===== src/rtl/ddr3_user_port_arbiter.sv =====
// Round-robin burst arbiter sharing the ddr3_memory_controller user port among
// NUM_PORTS requesters, with phase-paced beats and a tagged read-return pipeline.
module ddr3_user_port_arbiter #(
  parameter int NUM_PORTS        = 2,
  parameter int ADDR_WIDTH       = 17,
  parameter int DQ_BITWIDTH      = 16,
  parameter int BURST_WIDTH      = 4,
  parameter int MAX_BURST        = 8,
  parameter int READ_LATENCY     = 2,
  parameter int STATE_WRITE_DATA = 8,
  parameter int STATE_READ_DATA  = 11,
  parameter int STATE_WIDTH      = 5
) (
  input  logic                               clk,
  input  logic                               reset,
  input  logic [NUM_PORTS-1:0]               req,
  input  logic [NUM_PORTS-1:0]               is_write,
  input  logic [NUM_PORTS*ADDR_WIDTH-1:0]    addr,
  input  logic [NUM_PORTS*DQ_BITWIDTH-1:0]   wdata,
  input  logic [NUM_PORTS*BURST_WIDTH-1:0]   burst_len,
  output logic [NUM_PORTS-1:0]               grant,
  output logic [NUM_PORTS-1:0]               beat_ack,
  output logic [DQ_BITWIDTH-1:0]             rdata,
  output logic [NUM_PORTS-1:0]               rvalid,
  input  logic [STATE_WIDTH-1:0]             main_state,
  input  logic                               clk_slow_posedge,
  input  logic                               clk180_slow_posedge,
  output logic                               write_enable,
  output logic                               read_enable,
  output logic [ADDR_WIDTH-1:0]              i_user_data_address,
  output logic [DQ_BITWIDTH-1:0]             data_to_ram,
  input  logic [DQ_BITWIDTH-1:0]             data_from_ram
);

  localparam int PW = (NUM_PORTS > 1) ? $clog2(NUM_PORTS) : 1;
  localparam logic [BURST_WIDTH-1:0] MAX_LEN = BURST_WIDTH'(MAX_BURST);

  typedef enum logic [1:0] {IDLE, WRITE, READ, DRAIN} state_e;

  state_e                  state_q, state_d;
  logic [PW-1:0]           owner_q, owner_d, ptr_q, ptr_d;
  logic [ADDR_WIDTH-1:0]   addr_q, addr_d;
  logic [BURST_WIDTH-1:0]  remain_q, remain_d;

  logic [PW-1:0]           pick, cand;
  logic                    found;
  logic [ADDR_WIDTH-1:0]   sel_addr;
  logic [BURST_WIDTH-1:0]  sel_len, clamped_len;
  logic                    sel_write;
  logic [DQ_BITWIDTH-1:0]  own_wdata;
  logic [NUM_PORTS-1:0]    owner_oh;
  logic                    wr_accept, rd_accept, accept;

  logic [READ_LATENCY-1:0] pipe_v_q;
  logic [PW-1:0]           pipe_tag_q [READ_LATENCY];
  logic                    pipe_busy;
  logic [DQ_BITWIDTH-1:0]  rdata_q;
  logic [NUM_PORTS-1:0]    rvalid_q;

  // Round-robin search starting one past the last served port.
  // NOTE: every variable gets a default before any branch so no latch is inferred.
  always_comb begin
    found = 1'b0;
    pick  = ptr_q;
    cand  = '0;
    for (int i = 1; i <= NUM_PORTS; i++) begin
      cand = PW'((int'(ptr_q) + i) % NUM_PORTS);
      if (!found && req[cand]) begin
        found = 1'b1;
        pick  = cand;
      end
    end
  end

  always_comb begin
    sel_addr  = '0;
    sel_len   = '0;
    sel_write = 1'b0;
    own_wdata = '0;
    for (int p = 0; p < NUM_PORTS; p++) begin
      if (pick == PW'(p)) begin
        sel_addr  = addr[p*ADDR_WIDTH +: ADDR_WIDTH];
        sel_len   = burst_len[p*BURST_WIDTH +: BURST_WIDTH];
        sel_write = is_write[p];
      end
      if (owner_q == PW'(p)) own_wdata = wdata[p*DQ_BITWIDTH +: DQ_BITWIDTH];
    end
    if (sel_len == '0)          clamped_len = BURST_WIDTH'(1);
    else if (sel_len > MAX_LEN) clamped_len = MAX_LEN;
    else                        clamped_len = sel_len;
  end

  // Reset gates accepts so an aborted burst produces no acknowledge in the reset cycle.
  assign wr_accept = (state_q == WRITE) && (main_state == STATE_WIDTH'(STATE_WRITE_DATA)) &&
                     (clk_slow_posedge || clk180_slow_posedge) && !reset;
  assign rd_accept = (state_q == READ) && (main_state == STATE_WIDTH'(STATE_READ_DATA)) &&
                     clk_slow_posedge && !reset;
  assign accept    = wr_accept || rd_accept;
  assign owner_oh  = NUM_PORTS'(1) << owner_q;
  assign pipe_busy = |pipe_v_q;

  // NOTE: sequential state uses non-blocking assignments so all registers update together.
  always_ff @(posedge clk) begin
    if (reset) begin
      state_q  <= IDLE;
      owner_q  <= '0;
      ptr_q    <= PW'(NUM_PORTS - 1);
      addr_q   <= '0;
      remain_q <= '0;
    end else begin
      state_q  <= state_d;
      owner_q  <= owner_d;
      ptr_q    <= ptr_d;
      addr_q   <= addr_d;
      remain_q <= remain_d;
    end
  end

  always_comb begin
    state_d  = state_q;
    owner_d  = owner_q;
    ptr_d    = ptr_q;
    addr_d   = addr_q;
    remain_d = remain_q;
    case (state_q)
      IDLE: if (found) begin
        owner_d  = pick;
        addr_d   = sel_addr;
        remain_d = clamped_len;
        state_d  = sel_write ? WRITE : READ;
      end
      WRITE, READ: if (accept) begin
        addr_d   = addr_q + 1'b1;
        remain_d = remain_q - 1'b1;
        if (remain_q == BURST_WIDTH'(1)) state_d = DRAIN;
      end
      DRAIN: if (!pipe_busy) begin
        ptr_d   = owner_q;
        state_d = IDLE;
      end
      default: state_d = IDLE;
    endcase
  end

  always_comb begin
    grant               = '0;
    beat_ack            = '0;
    write_enable        = 1'b0;
    read_enable         = 1'b0;
    i_user_data_address = '0;
    data_to_ram         = '0;
    case (state_q)
      WRITE: begin
        grant               = owner_oh;
        write_enable        = 1'b1;
        i_user_data_address = addr_q;
        data_to_ram         = own_wdata;
        beat_ack            = accept ? owner_oh : '0;
      end
      READ: begin
        grant               = owner_oh;
        read_enable         = 1'b1;
        i_user_data_address = addr_q;
        beat_ack            = accept ? owner_oh : '0;
      end
      DRAIN:   grant = owner_oh;
      default: ;
    endcase
  end

  always_ff @(posedge clk) begin
    if (reset) begin
      pipe_v_q <= '0;
      rvalid_q <= '0;
      rdata_q  <= '0;
    end else begin
      pipe_v_q[0] <= rd_accept;
      for (int i = 1; i < READ_LATENCY; i++) pipe_v_q[i] <= pipe_v_q[i-1];
      rvalid_q <= pipe_v_q[READ_LATENCY-1] ? (NUM_PORTS'(1) << pipe_tag_q[READ_LATENCY-1]) : '0;
      if (pipe_v_q[READ_LATENCY-1]) rdata_q <= data_from_ram;
    end
  end

  // NOTE: tag storage is not reset; the valid bits alone decide whether a tag is used.
  always_ff @(posedge clk) begin
    pipe_tag_q[0] <= owner_q;
    for (int i = 1; i < READ_LATENCY; i++) pipe_tag_q[i] <= pipe_tag_q[i-1];
  end

  assign rdata  = rdata_q;
  assign rvalid = rvalid_q;

endmodule


===== config.mk =====
export PLATFORM = asap7
export DESIGN_NAME = ddr3_user_port_arbiter
export DESIGN_NICKNAME = d
export VERILOG_FILES = /design/src/rtl/ddr3_user_port_arbiter.sv
export SDC_FILE = /design/constraint.sdc
export NUM_CORES = 1
export LEC_CHECK = 0
export BUFFER_PORTS_ARGS = -buffer_cell BUFx2_ASAP7_75t_R
export CORE_MARGIN = 1.5
export CORE_UTILIZATION = 50
export CORNER = BC
export CTS_CLUSTER_DIAMETER = 5
export CTS_CLUSTER_SIZE = 14
export DETAILED_ROUTE_END_ITERATION = 8
export GPL_TIMING_DRIVEN = 1
export PLACE_DENSITY = 0.85
export SYNTH_ARGS = -nofsm -noshare
export SYNTH_HDL_FRONTEND = slang
export SYNTH_SLANG_ARGS = --single-unit

===== constraint.sdc =====
# times in ps, capacitances in fF
create_clock -name clk -period 220 [get_ports clk]
set_input_delay 11 -clock clk [delete_from_list [all_inputs] [get_ports clk]]
set_output_delay 11 -clock clk [all_outputs]
set_load 2 [all_outputs]

* Word-level counts from Yosys, hierarchy flattened *
Memories as Yosys holds them, arrays and structs flattened.
Index checks and enable logic that the tools add are counted.

word-level totals
  memories = 1
  input port bits = 103
  flip-flop bits (word level) = 45
  RAM bits = 2

operators by class
  $add $sub $neg = 4
  magnitude comparators = 3
  equality and inequality tests = 10
  bitwise gates (word level) = 2
  reduce and logical (&&, ||, !) cells = 22
  shifts and indexed selects = 2
  multiplexer cells = 33

memories
  memory      words  width  rd ports  clocked after Yosys merged registers in  write ports  line  RTL
  pipe_tag_q  2      1      2         0                                        2            55    logic [PW-1:0] pipe_tag_q [READ_LATENCY];

operators by type and width
  kind                                                                   count
  17-bit two-way mux                                                     4
  17-bit one-hot mux with 2 select lines                                 1
  16-bit two-way mux                                                     2
  4-bit two-way mux                                                      5
  17-bit by 1-bit adder with 17-bit output, second input constant        1
  2-bit two-way mux                                                      8
  1-bit two-way mux                                                      11
  5-bit by 4-bit equality test with 1-bit output, second input constant  2
  4-bit one-hot mux with 2 select lines                                  1
  1-bit logical AND                                                      7
  2-bit one-hot mux with 3 select lines                                  1
  2-bit OR reduction                                                     3
  2-bit equality test, second input constant                             2
  4-bit by 1-bit equality test with 1-bit output, second input constant  1
  4-bit > comparator, second input constant                              1
  4-bit zero test                                                        1
  1-bit by 2-bit < comparator with 1-bit output, second input constant   2
  2-bit by 1-bit != test with 1-bit output, second input constant        2
  2-bit != test, second input constant                                   2
  2-bit AND reduction                                                    2
  4-bit AND reduction                                                    1
  1-bit by 1-bit << shifter with 2-bit output, first input constant      2
  4-bit by 1-bit subtractor with 4-bit output, second input constant     1
  3-bit AND reduction                                                    1
  8 further kinds                                                        12

* Longest topological paths before layout *
Gate-level depths: netlist (run 1).

  depth in word-level cells = 13
  mapped depth = 8
  depth with buffers taken out = 5

* Worst setup path before layout (run 1) *
No wires, ideal clock.

  path type = register -> register
  from = reg addr_q[1]
  to = reg addr_q[9]
  path slack = 20.6 ps
  path buffers = 1
  cell stages (with the launch flop) = 7
  data arrival time = 189.3 ps
  library setup time = 10.1 ps
  clock period less this slack = 199.4 ps
  cell sequence = DFFHQNx1 OR4x1 BUFx3 OR3x2 AO32x1 AO221x1 OA211x2

between the ends
  cells in the longest elaborated chain, start to end = 3

ends and longest elaborated chain
  item                                      line  RTL
  start: declaration                        42    logic [ADDR_WIDTH-1:0] addr_q, addr_d;
  start signal: assignment                  114   addr_q <= addr_d;
  17-bit by 1-bit adder with 17-bit output  133   addr_d = addr_q + 1'b1;
  17-bit two-way mux                        132   WRITE, READ: if (accept) begin
  17-bit one-hot mux with 2 select lines    125   case (state_q)

No other way between the ends. The select of a mux whose other input is x is not followed.
A chain may end at the register's enable or synchronous reset.

* Worst setup path in the final report (run 1) *
  from = reg state_q[1]
  to = out i_user_data_address[4]

between the ends
  cells in the longest elaborated chain, start to end = 3
  elaborated cells on any way between the ends = 4
  those cells by class = 2 x eq/ne; 1 x mux; 1 x reduce/logical

ends and longest elaborated chain
  item                                                                                   line  RTL
  start: declaration                                                                     40    state_e state_q, state_d;
  start signal: assignment                                                               111   state_q <= state_d;
  2-bit by 1-bit equality test with 1-bit output or 2-bit equality test (tied branches)  152   case (state_q)
  2-bit OR reduction (no source line) (*)                                                -
  17-bit two-way mux (*)                                                                 152
  end: declaration                                                                       30    output logic [ADDR_WIDTH-1:0] i_user_data_address,

Every way passes the cells marked *; elsewhere a longest branch is shown, timed or not.

==> metrics.yaml, run 1 <==
timing.rr.start: "ptr_q"
hold_viol: 0
tightestPinTransition_ps: 99.94
cts_inserted_buffers: 5
placed_cell_area_sq_um: 61.59
die_area_sq_um: 165.7
synthFlopType: "DFFHQNx1"
cts-root-buf: "BUFx2"
grt_pass1_wl_mm: 2.147
io_pins: 160
num_vias: 4724
timing.final.crit_share_pct: 96.65
fin_area_sq_um: 63.60
power_leakage_nw: 41.28
area_growth_pct: 30.52
critPathTopFamily: "buffers and inverters"
fin_crit_ps: 212.6
fmax_ghz: 4.703
status: "finished, final reports clean"
synth_fp_nets: 518
timing.hold.ws_ps: 0.6485
setup_violations: 0
start_kind: "flip-flop"
cp-startpoint: "state_q[1]"
gp_congestion: 0.5338
htreeDepth: 2
grt_max_degree: 28
grt.overflow.total: 0
swShare_pct: 42.47
core_area_sq_um: 95.53
p_sw_mw: 0.8272
yosys_warnings: 1
m4_usage_pct: 2.984
row_count: 36
async_flop_share_pct: 0
initial_core_util_pct: 51.01
die_h_um: 12.87
grt_pass1_vias: 4434
ir_drop_v: 0.007775
max-slew-margin-rel_pct: 68.77
p_int_mw: 1.121
drcViolationCount: 0
cellPowerDensity_nw_per_um2: 30630
fin_setup_tns_ps: 0
drive_gt1_share_pct: 57.19
die_x_um: 12.87
antenna_left: 0
crit_fanout: 13
wl_m4_um: 157
clk_pin_slew_ps: 36
clkPwrFrac_pct: 8.4
cts_sinks: 47
pwr-share-comb_pct: 62.9
cpPeakStageDelay_ps: 44
hold_start: "main_state[0]"
use_m3_pct: 21.22
dp_hpwl_mm: 1.123
rsz0062_at_grt: "false"
dr_wl_m3_um: 681
crit_type: "flip-flop to output port"
fillers: 510
diodes: 0
top_usage_layer: "M3"
crit_path_top_delay_cell: "DFFHQNx1"
clk_latency_ps: 44
cp.arrival_ps: 202
yosysSeqAreaShare_pct: 28.13
viasPerCell: 7.201
firstDrtPassIters: 4
grtUsagem2_pct: 19.96
finClkSkew_ps: 5.032
ys_types: 38
numPortBuffers: 159
hold_class: "primary input to flip-flop"
critPathBufInv: 3
worstPathRequired_ps: 209
seq_power_share_pct: 28.6
fin_nets: 686
max_cap_violations: 0
synthCells: 415
syn-cell-area_sq_um: 48.73
cts_buffer_depth: 2
initialDrtViolationCount: 131
drv_slew: 0
ys_ff_latch: 47
cts_tree: "built"
crit_path_end_kind: "output port"
avgRoutedWirePerCell_um: 2.155
reg2reg_slack_ps: 18
synth_area_per_cell_sq_um: 0.1174
routed_wl_mm: 1.414
m2_length_um: 464
grt.total_usage_pct: 10.00
path_cells: "BUFx3 -> XNOR2x2 -> BUFx6f -> NOR2x1 -> BUFx2"
==> power by group through the flow <==
stage	clock network (mW)	registers [mW]	logic (mW)
2_1_floorplan	0	0.559	0.967
3_3_place_gp	0	0.567	1.17
3_5_place_dp	0	0.569	1.19
4_1_cts	0.163	0.556	1.20
5_1_grt	0.173	0.564	1.27
6_report	0.164	0.558	1.23
==> synth_stat cells (2+ instances only) <==
library cell,count,share of area [%]
AND2x2,52,9.3
DFFHQNx1,47,28
INVx1,42,3.8
AO21x1,31,5.6
OA211x2,31,7.4
BUFx2,27,4.0
OR2x2,24,4.3
NOR2x1,23,4.1
OR3x1,19,3.4
AND3x1,12,2.2
AOI21x1,11,2.6
NAND2x1,11,2.0
OA21x2,11,2.3
AOI221x1,9,3.8
OAI21x1,8,1.9
OR4x1,8,1.7
AO32x1,7,1.7
AO221x1,6,1.8
AO22x1,5,1.3
BUFx3,4,0.72
AND4x1,3,0.63
AOI211x1,3,1.1
OA22x2,3,0.90
BUFx6f,2,0.60
OAI22x1,2,0.60
XOR2x2,2,0.66
==> final cells by class <==
class	count	area (sq um)	area share (%)
clock buffer	5	0.3645	0.5731
clock inverter	3	0.2916	0.4585
inverter	43	1.910	3.003
multi-input combinational	291	30.38	47.78
sequential	47	13.72	21.57
tap	72	2.100	3.301
timing repair buffer	195	14.83	23.32
==> layout by cell type (no fill, tap or decap), types with 3 or more instances in the layout <==
master    instances
BUFx2           174
AND2x2           52
DFFHQNx1         46
INVx1            42
AO21x1           31
OA211x2          31
OR2x2            24
NOR2x1           23
BUFx3            22
OR3x1            19
AND3x1           12
OA21x2           11
NAND2x1          11
AOI21x1          11
AOI221x1          9
OAI21x1           8
OR4x1             8
AO32x1            7
AO221x1           6
AO22x1            5
BUFx6f            4
AND4x1            3
AOI211x1          3
OA22x2            3
==> timing repair <==
item / 4_1_cts / 5_1_grt
gates resized for setup: 1 / 4
setup buffers: 1 / 4
hold endpoints to repair: 9 / 0
pin swaps: 0 / 2
hold buffers: 10 / 0
setup endpoints to repair: 2 / 10
==> per-stage QoR <==
| stage | setup WS (ps) | std cells | power, mW | util [%] |
|---|---|---|---|---|
| 4_1_cts | 0.5449 | 652 | 1.919 | 66.03 |
| 3_5_place_dp | 12.50 | 633 | 1.757 | 64.47 |
| 5_1_grt | 1.003 | 656 | 2.008 | 66.58 |
| 3_3_place_gp | 16.89 | 633 | 1.737 | 64.47 |
| 2_1_floorplan | 20.57 | 415 | 1.526 | - |
| 6_report | 7.368 | 656 | 1.948 | 66.58 |
==> flip-flops by register name (all words and copies together) (netlist names) <==
name / cells
rdata: 16
ptr_q: 1
remain_q: 4
pipe_tag_q: 2
state_q: 2
rvalid: 2
owner_q: 1
addr_q: 17
pipe_v_q: 2
==> logic make-up (layout without fill, tap and decap cells) <==
family	Yosys count	after routing	share of synthesized area [%]
AOI/OAI and AO/OA	131	131	32.44
xor gates and xnor gates	3	3	0.9874
buffers and inverters	77	246	9.515
DFF	47	47	28.13
and+or+nand+nor	157	157	28.93
==> worst min-delay path: cells and delay by family <==
kind                   cells  cell delay, ps
AND/OR/NAND/NOR            2              36
buffers and inverters      1              12
==> worst paths after layout <==
kind | endpoint | depth (start not counted)
worst max-delay path | i_user_data_address[4] | 5
worst min-delay path | pipe_v_q[0] | 3
worst max register to register | addr_q[16] | 5
worst min register to register | pipe_tag_q[0][1] | 1
==> metal layers <==
| layer | share of wire, % | vias up |
|---|---|---|
| M5 | 7.9 | 0 |
| M3 | 48 | 420 |
| M1 | - | 1792 |
| M6 | 0 | 0 |
| M2 | 33 | 2393 |
| M4 | 11 | 119 |
| M7 | 0 | - |
Note: power is estimated with default switching activity, not from simulation.
==> run 2: changes to the inputs <==
--- a/config.mk
+++ b/config.mk
@@ -13,7 +13,7 @@
 export CTS_CLUSTER_SIZE = 14
 export DETAILED_ROUTE_END_ITERATION = 8
 export GPL_TIMING_DRIVEN = 1
-export PLACE_DENSITY = 0.85
+export PLACE_DENSITY = 0.82
 export SYNTH_ARGS = -nofsm -noshare
 export SYNTH_HDL_FRONTEND = slang
 export SYNTH_SLANG_ARGS = --single-unit
==> metrics.yaml, run 2 (synthesized netlist as in run 1, its figures left out) <==
status: "complete, but fails checks"  # was finished, final reports clean
violations: "hold timing"
htreeDepth: 2  # unchanged
max-slew-margin-rel_pct: 69.55  # was 68.77%
diodes: 0  # unchanged
viasPerCell: 7.006  # was 7.201
hold_class: "primary input to flip-flop"  # unchanged
critPathBufInv: 3  # unchanged
rsz0062_at_grt: "false"  # unchanged
mostFrequentLayoutCells: "171 x BUFx2, 51 x AND2x2, 47 x DFFHQNx1"  # was 174 x BUFx2, 52 x AND2x2, 46 x DFFHQNx1
fin_crit_ps: 211.8  # was 212.6 ps
clk_pin_slew_ps: 37  # was 36 ps
drive_gt1_share_pct: 56.80  # was 57.19%
grt_max_degree: 28  # unchanged
swShare_pct: 42.05  # was 42.47%
numPortBuffers: 159  # unchanged
timing.hold.ws_ps: -0.3646  # was 0.6485 ps
cellPowerDensity_nw_per_um2: 30740  # was 30630 nW/um^2
hold_viol: 1  # was 0
die_h_um: 12.87  # unchanged
cp.arrival_ps: 201  # was 202 ps
pwr-share-comb_pct: 63.4  # was 62.9%
routed_wl_mm: 1.351  # was 1.414 mm
fin_setup_tns_ps: 0  # unchanged
worstPathRequired_ps: 209  # about the same
grt_pass1_wl_mm: 2.105  # was 2.147 mm
cts_tree: "built"  # unchanged
avgRoutedWirePerCell_um: 2.069  # was 2.155 um
io_pins: 160  # unchanged
p_sw_mw: 0.8226  # was 0.8272 mW
die_x_um: 12.87  # unchanged
crit_fanout: 13  # unchanged
p_int_mw: 1.134  # was 1.121 mW
setup_violations: 0  # unchanged
timing.final.crit_share_pct: 96.26  # was 96.65%
dp_slack_ps: 14.94  # was 12.50 ps
area_growth_pct: 30.64  # was 30.52%
start_kind: "flip-flop"  # unchanged
cts_sinks: 47  # unchanged
critPathTopFamily: "buffers and inverters"  # unchanged
clk_latency_ps: 44  # about the same
crit_type: "flip-flop to output port"  # unchanged
num_vias: 4575  # was 4724
grt.total_usage_pct: 9.558  # was 10.00%
fin_nets: 683  # was 686
finish.utilization_pct: 66.64  # was 66.58%
power_leakage_nw: 40.97  # was 41.28 nW
fillers: 510  # unchanged
ir_drop_v: 0.009658  # was 0.007775 V
cpPeakStageDelay_ps: 50  # was 44 ps
setup_slack_ps: 8.234  # was 7.368 ps
row_count: 36  # unchanged
crit_path_top_delay_cell: "DFFHQNx1"  # unchanged
gp_congestion: 0.5232  # was 0.5338
tightestPinTransition_ps: 97.44  # was 99.94 ps
largest_reg_flops: 17  # unchanged
cts-root-buf: "BUFx2"  # unchanged
core_area_sq_um: 95.53  # unchanged
fmax_ghz: 4.722  # was 4.703 GHz
path_cells: "BUFx3 -> XOR2x2 -> BUFx4f -> AND2x2 -> BUFx2"  # was BUFx3 -> XNOR2x2 -> BUFx6f -> NOR2x1 -> BUFx2
seq_power_share_pct: 28.3  # was 28.6%
antenna_left: 0  # unchanged
grt.overflow.total: 0  # unchanged
final_common_cell: "BUFx2"  # unchanged
firstDrtPassIters: 4  # unchanged
regMostFlops: "addr_q"  # unchanged
initialDrtViolationCount: 101  # was 131
cts_inserted_buffers: 5  # unchanged
dp_hpwl_mm: 1.088  # was 1.123 mm
die_area_sq_um: 165.7  # unchanged
drv_slew: 0  # unchanged
max_cap_violations: 0  # unchanged
cts_buffer_depth: 2  # unchanged
crit_path_end_kind: "output port"  # unchanged
drcViolationCount: 0  # unchanged
clkPwrFrac_pct: 8.3  # was 8.4%
initial_core_util_pct: 51.01  # unchanged
grt_pass1_vias: 4451  # was 4434
finClkSkew_ps: 5.136  # was 5.032 ps
-- run 2: cell count changes in the layout (fill, tap and decap cells not counted), sizes merged --
| cell | previous run | this run |
|---|---|---|
| INV | 46 | 45 |
| BUF | 200 | 197 |
| CKINVDC | 0 | 1 |
-- run 2: what timing repair did --
| action | CTS | global route |
|---|---|---|
| endpoints found under the hold margin | 5 | 1 |
| cloned | 0 | 0 |
| setup endpoints to repair | 5 | 9 |
| pin swaps | 1 | 2 |
| hold buffers | 6 | 1 |
| setup buffers | 1 | 4 |
| resized for setup | 1 | 3 |
-- run 2: final timing paths --
kind | from | to | slack, ps | depth (start not counted)
max | state_q[0] | i_user_data_address[10] | 8 | 5
min reg2reg | pipe_tag_q[0][0] | pipe_tag_q[0][1] | 31 | 1
min | addr[17] | addr_q[0] | -0.4 | 4
max reg2reg | state_q[1] | remain_q[1] | 12 | 7
-- run 2: worst reg2reg max path, stage by stage (launching register included) --
cell	delay [ps]
DFFHQNx1	45
BUFx3	21
AND4x1	29
OAI21x1	28
BUFx6f	27
AO32x1	26
BUFx2	14
AOI21x1	8
-- run 2: layout make-up --
| class | instances | area (sq um) | share of cell area, % |
|---|---|---|---|
| Tap cell | 72 | 2.100 | 3.298 |
| Clock inverter | 3 | 0.4957 | 0.7787 |
| Multi-Input combinational cell | 291 | 30.44 | 47.82 |
| Sequential cell | 47 | 13.71 | 21.53 |
| Timing Repair Buffer | 192 | 14.64 | 23.00 |
| Inverter | 43 | 1.910 | 3.000 |
| Clock buffer | 5 | 0.3645 | 0.5726 |
-- run 2: power by group through the flow --
stage	logic [mW]	registers (mW)	clock network, mW
after floorplan	0.967	0.559	0
after global placement	1.17	0.565	0
after detailed placement	1.18	0.566	0
after CTS	1.20	0.553	0.163
after global routing	1.29	0.559	0.172
final	1.24	0.554	0.163
-- run 2: per-stage QoR --
step	instance area, sq um	hold WS, ps	total power [mW]	instances
floorplan	48.73	22.33	1.526	415
global placement	61.64	28.33	1.731	633
detailed placement	61.64	29.24	1.744	633
CTS	63.12	0.1122	1.920	648
global route	63.66	0.3809	2.019	653
finish	63.66	-0.3646	1.957	653
-- run 2: layer usage --
metal | wire, um | GRT usage (%)
M5 | 101 | 3.588
M6 | 0 | 0
M7 | 0 | 0
M3 | 637 | 19.79
M2 | 458 | 19.49
M4 | 154 | 3.585
==> run 3: changes to the inputs <==
--- a/config.mk
+++ b/config.mk
@@ -7,13 +7,13 @@
 export LEC_CHECK = 0
 export BUFFER_PORTS_ARGS = -buffer_cell BUFx2_ASAP7_75t_R
 export CORE_MARGIN = 1.5
-export CORE_UTILIZATION = 50
+export CORE_UTILIZATION = 54
 export CORNER = BC
 export CTS_CLUSTER_DIAMETER = 5
 export CTS_CLUSTER_SIZE = 14
 export DETAILED_ROUTE_END_ITERATION = 8
 export GPL_TIMING_DRIVEN = 1
-export PLACE_DENSITY = 0.82
+export PLACE_DENSITY = 0.88
 export SYNTH_ARGS = -nofsm -noshare
 export SYNTH_HDL_FRONTEND = slang
 export SYNTH_SLANG_ARGS = --single-unit
==> constraint.sdc (replaced) <==
# times in ps, capacitances in fF
create_clock -name clk -period 273 [get_ports clk]
set_input_delay 13.65 -clock clk [delete_from_list [all_inputs] [get_ports clk]]
set_output_delay 13.65 -clock clk [all_outputs]
set_load 2 [all_outputs]
==> metrics.yaml, run 3 (synthesized netlist as in run 1, its figures left out) <==
cts_tree: "built"  # unchanged
crit_fanout: 25  # was 13
largest_reg_flops: 17  # unchanged
hold_viol: 0  # was 1
drv_slew: 0  # unchanged
cts_buffer_depth: 2  # unchanged
drcViolationCount: 0  # unchanged
grt.total_usage_pct: 9.929  # was 9.558%
firstDrtPassIters: 4  # unchanged
clk_pin_slew_ps: 31  # was 37 ps
cellPowerDensity_nw_per_um2: 24720  # was 30740 nW/um^2
htreeDepth: 2  # unchanged
fin_setup_tns_ps: 0  # unchanged
totalPowerFinal_mw: 1.507  # was 1.957 mW
tightestPinTransition_ps: 106.3  # was 97.44 ps
highest_layer: "M6"  # was M5
finClkSkew_ps: 3.212  # was 5.136 ps
finish.utilization_pct: 70.29  # was 66.64%
max_cap_violations: 0  # unchanged
dp_hpwl_mm: 1.067  # was 1.088 mm
wl_m4_um: 151  # was 154 um
setup_slack_ps: 29.02  # was 8.234 ps
dr_wl_m3_um: 600  # was 637 um
initialDrtViolationCount: 151  # was 101
regMostFlops: "addr_q"  # unchanged
antenna_left: 0  # unchanged
grt.overflow.total: 0  # unchanged
placed_cell_area_sq_um: 60.19  # was 61.64 sq um
fillers: 482  # was 510
rsz0062_at_grt: "false"  # unchanged
crit_path_end_kind: "output port"  # unchanged
num_vias: 4448  # was 4575
die_x_um: 12.50  # was 12.87 um
crit_type: "flip-flop to output port"  # unchanged
fin_area_sq_um: 60.97  # was 63.66 sq um
hold_class: "primary input to flip-flop"  # unchanged
setup_violations: 0  # unchanged
cts-root-buf: "BUFx2"  # unchanged
worstPathRequired_ps: 259  # was 209 ps
die_area_sq_um: 156.2  # was 165.7 sq um
routed_wl_mm: 1.329  # was 1.351 mm
avgRoutedWirePerCell_um: 2.133  # was 2.069 um
crit_path_top_delay_cell: "DFFHQNx1"  # unchanged
cts_inserted_buffers: 5  # unchanged
io_pins: 160  # unchanged
grt_pass1_wl_mm: 2.005  # was 2.105 mm
postCtsSetupRepairBufs: 0  # was 1
max-slew-margin-rel_pct: 66.80  # was 69.55%
fmax_ghz: 4.099
cts_hold_buf: 0  # was 6
core_area_sq_um: 86.75  # was 95.53 sq um
ir_drop_v: 0.007817  # was 0.009658 V
timing.final.crit_share_pct: 89.37
dp_slack_ps: 44.16  # was 14.94 ps
die_h_um: 12.50  # was 12.87 um
timing.hold.ws_ps: 1.272  # was -0.3646 ps
row_count: 34  # was 36
grt_pass1_vias: 4232  # was 4451
viasPerCell: 7.140  # was 7.006
diodes: 0  # unchanged
final_cells: 623  # was 653
cpPeakStageDelay_ps: 64  # was 50 ps
numPortBuffers: 159  # unchanged
cp.arrival_ps: 230  # was 201 ps
path_cells: "XOR2x2 -> BUFx3 -> AND2x2 -> BUFx2"  # was BUFx3 -> XOR2x2 -> BUFx4f -> AND2x2 -> BUFx2
initial_core_util_pct: 56.17  # was 51.01%
fin_nets: 657  # was 683
cts_sinks: 47  # unchanged
fin_crit_ps: 244.0
power_leakage_nw: 38.54  # was 40.97 nW
drive_gt1_share_pct: 54.77  # was 56.80%
mostFrequentLayoutCells: "164 x BUFx2, 52 x AND2x2, 47 x DFFHQNx1"  # was 171 x BUFx2, 51 x AND2x2, 47 x DFFHQNx1
final_common_cell: "BUFx2"  # unchanged
start_kind: "flip-flop"  # unchanged
clk_latency_ps: 42  # was 44 ps
status: "finished, final reports clean"  # was complete, but fails checks
m2_length_um: 433  # was 458 um
grt_max_degree: 29  # was 28
gp_congestion: 0.5371  # was 0.5232
dp.cells: 615  # was 633
area_growth_pct: 25.14  # was 30.64%
post_cts_resize_count: 0  # was 1
[run 3: cell types whose count changed in the layout (fill, tap and decap cells not counted), sizes merged]
cell	previous run	this run
INV	45	44
CKINVDC	1	0
BUF	197	173
[run 3: power breakdown]
part	switching, mW	internal [mW]	leakage, nW
sequential	0.0922	0.378	7.62
clock	0.0859	0.0608	0.582
combinational	0.457	0.433	30.3
[run 3: cell type report]
cell class | count | area [sq um] | area share (%)
well taps | 68 | 1.983 | 3.252
flip-flops and latches | 47 | 13.71 | 22.48
clock inverters | 1 | 0.07290 | 0.1196
multi-input cells | 291 | 30.38 | 49.83
repair buffers | 166 | 12.20 | 20.01
inverters | 43 | 1.910 | 3.132
clock buffers | 7 | 0.7144 | 1.172
[run 3: worst paths after layout]
kind,from,endpoint,slack [ps],depth (start not counted)
max,state_q[0],i_user_data_address[0],29,4
min,is_write[1],state_q[0],1,4
max reg2reg,state_q[1],addr_q[9],40,5
min reg2reg,pipe_tag_q[0][0],pipe_tag_q[0][1],27,1
[run 3: critical path, delay by kind of cell, from the launching register on]
family | cells | cell delay, ps
xor gates and xnor gates | 1 | 44
and+or+nand+nor | 1 | 24
DFF | 1 | 64
buffers and inverters | 2 | 47
[run 3: metal layers]
| metal | vias to the layer above | track usage (%) |
|---|---|---|
| M2 | 2235 | 20.28 |
| M5 | 3 | 4.879 |
| M6 | 0 | 0 |
| M3 | 358 | 19.86 |
| M7 | - | 0 |
| M1 | 1734 | - |
| M4 | 118 | 3.413 |
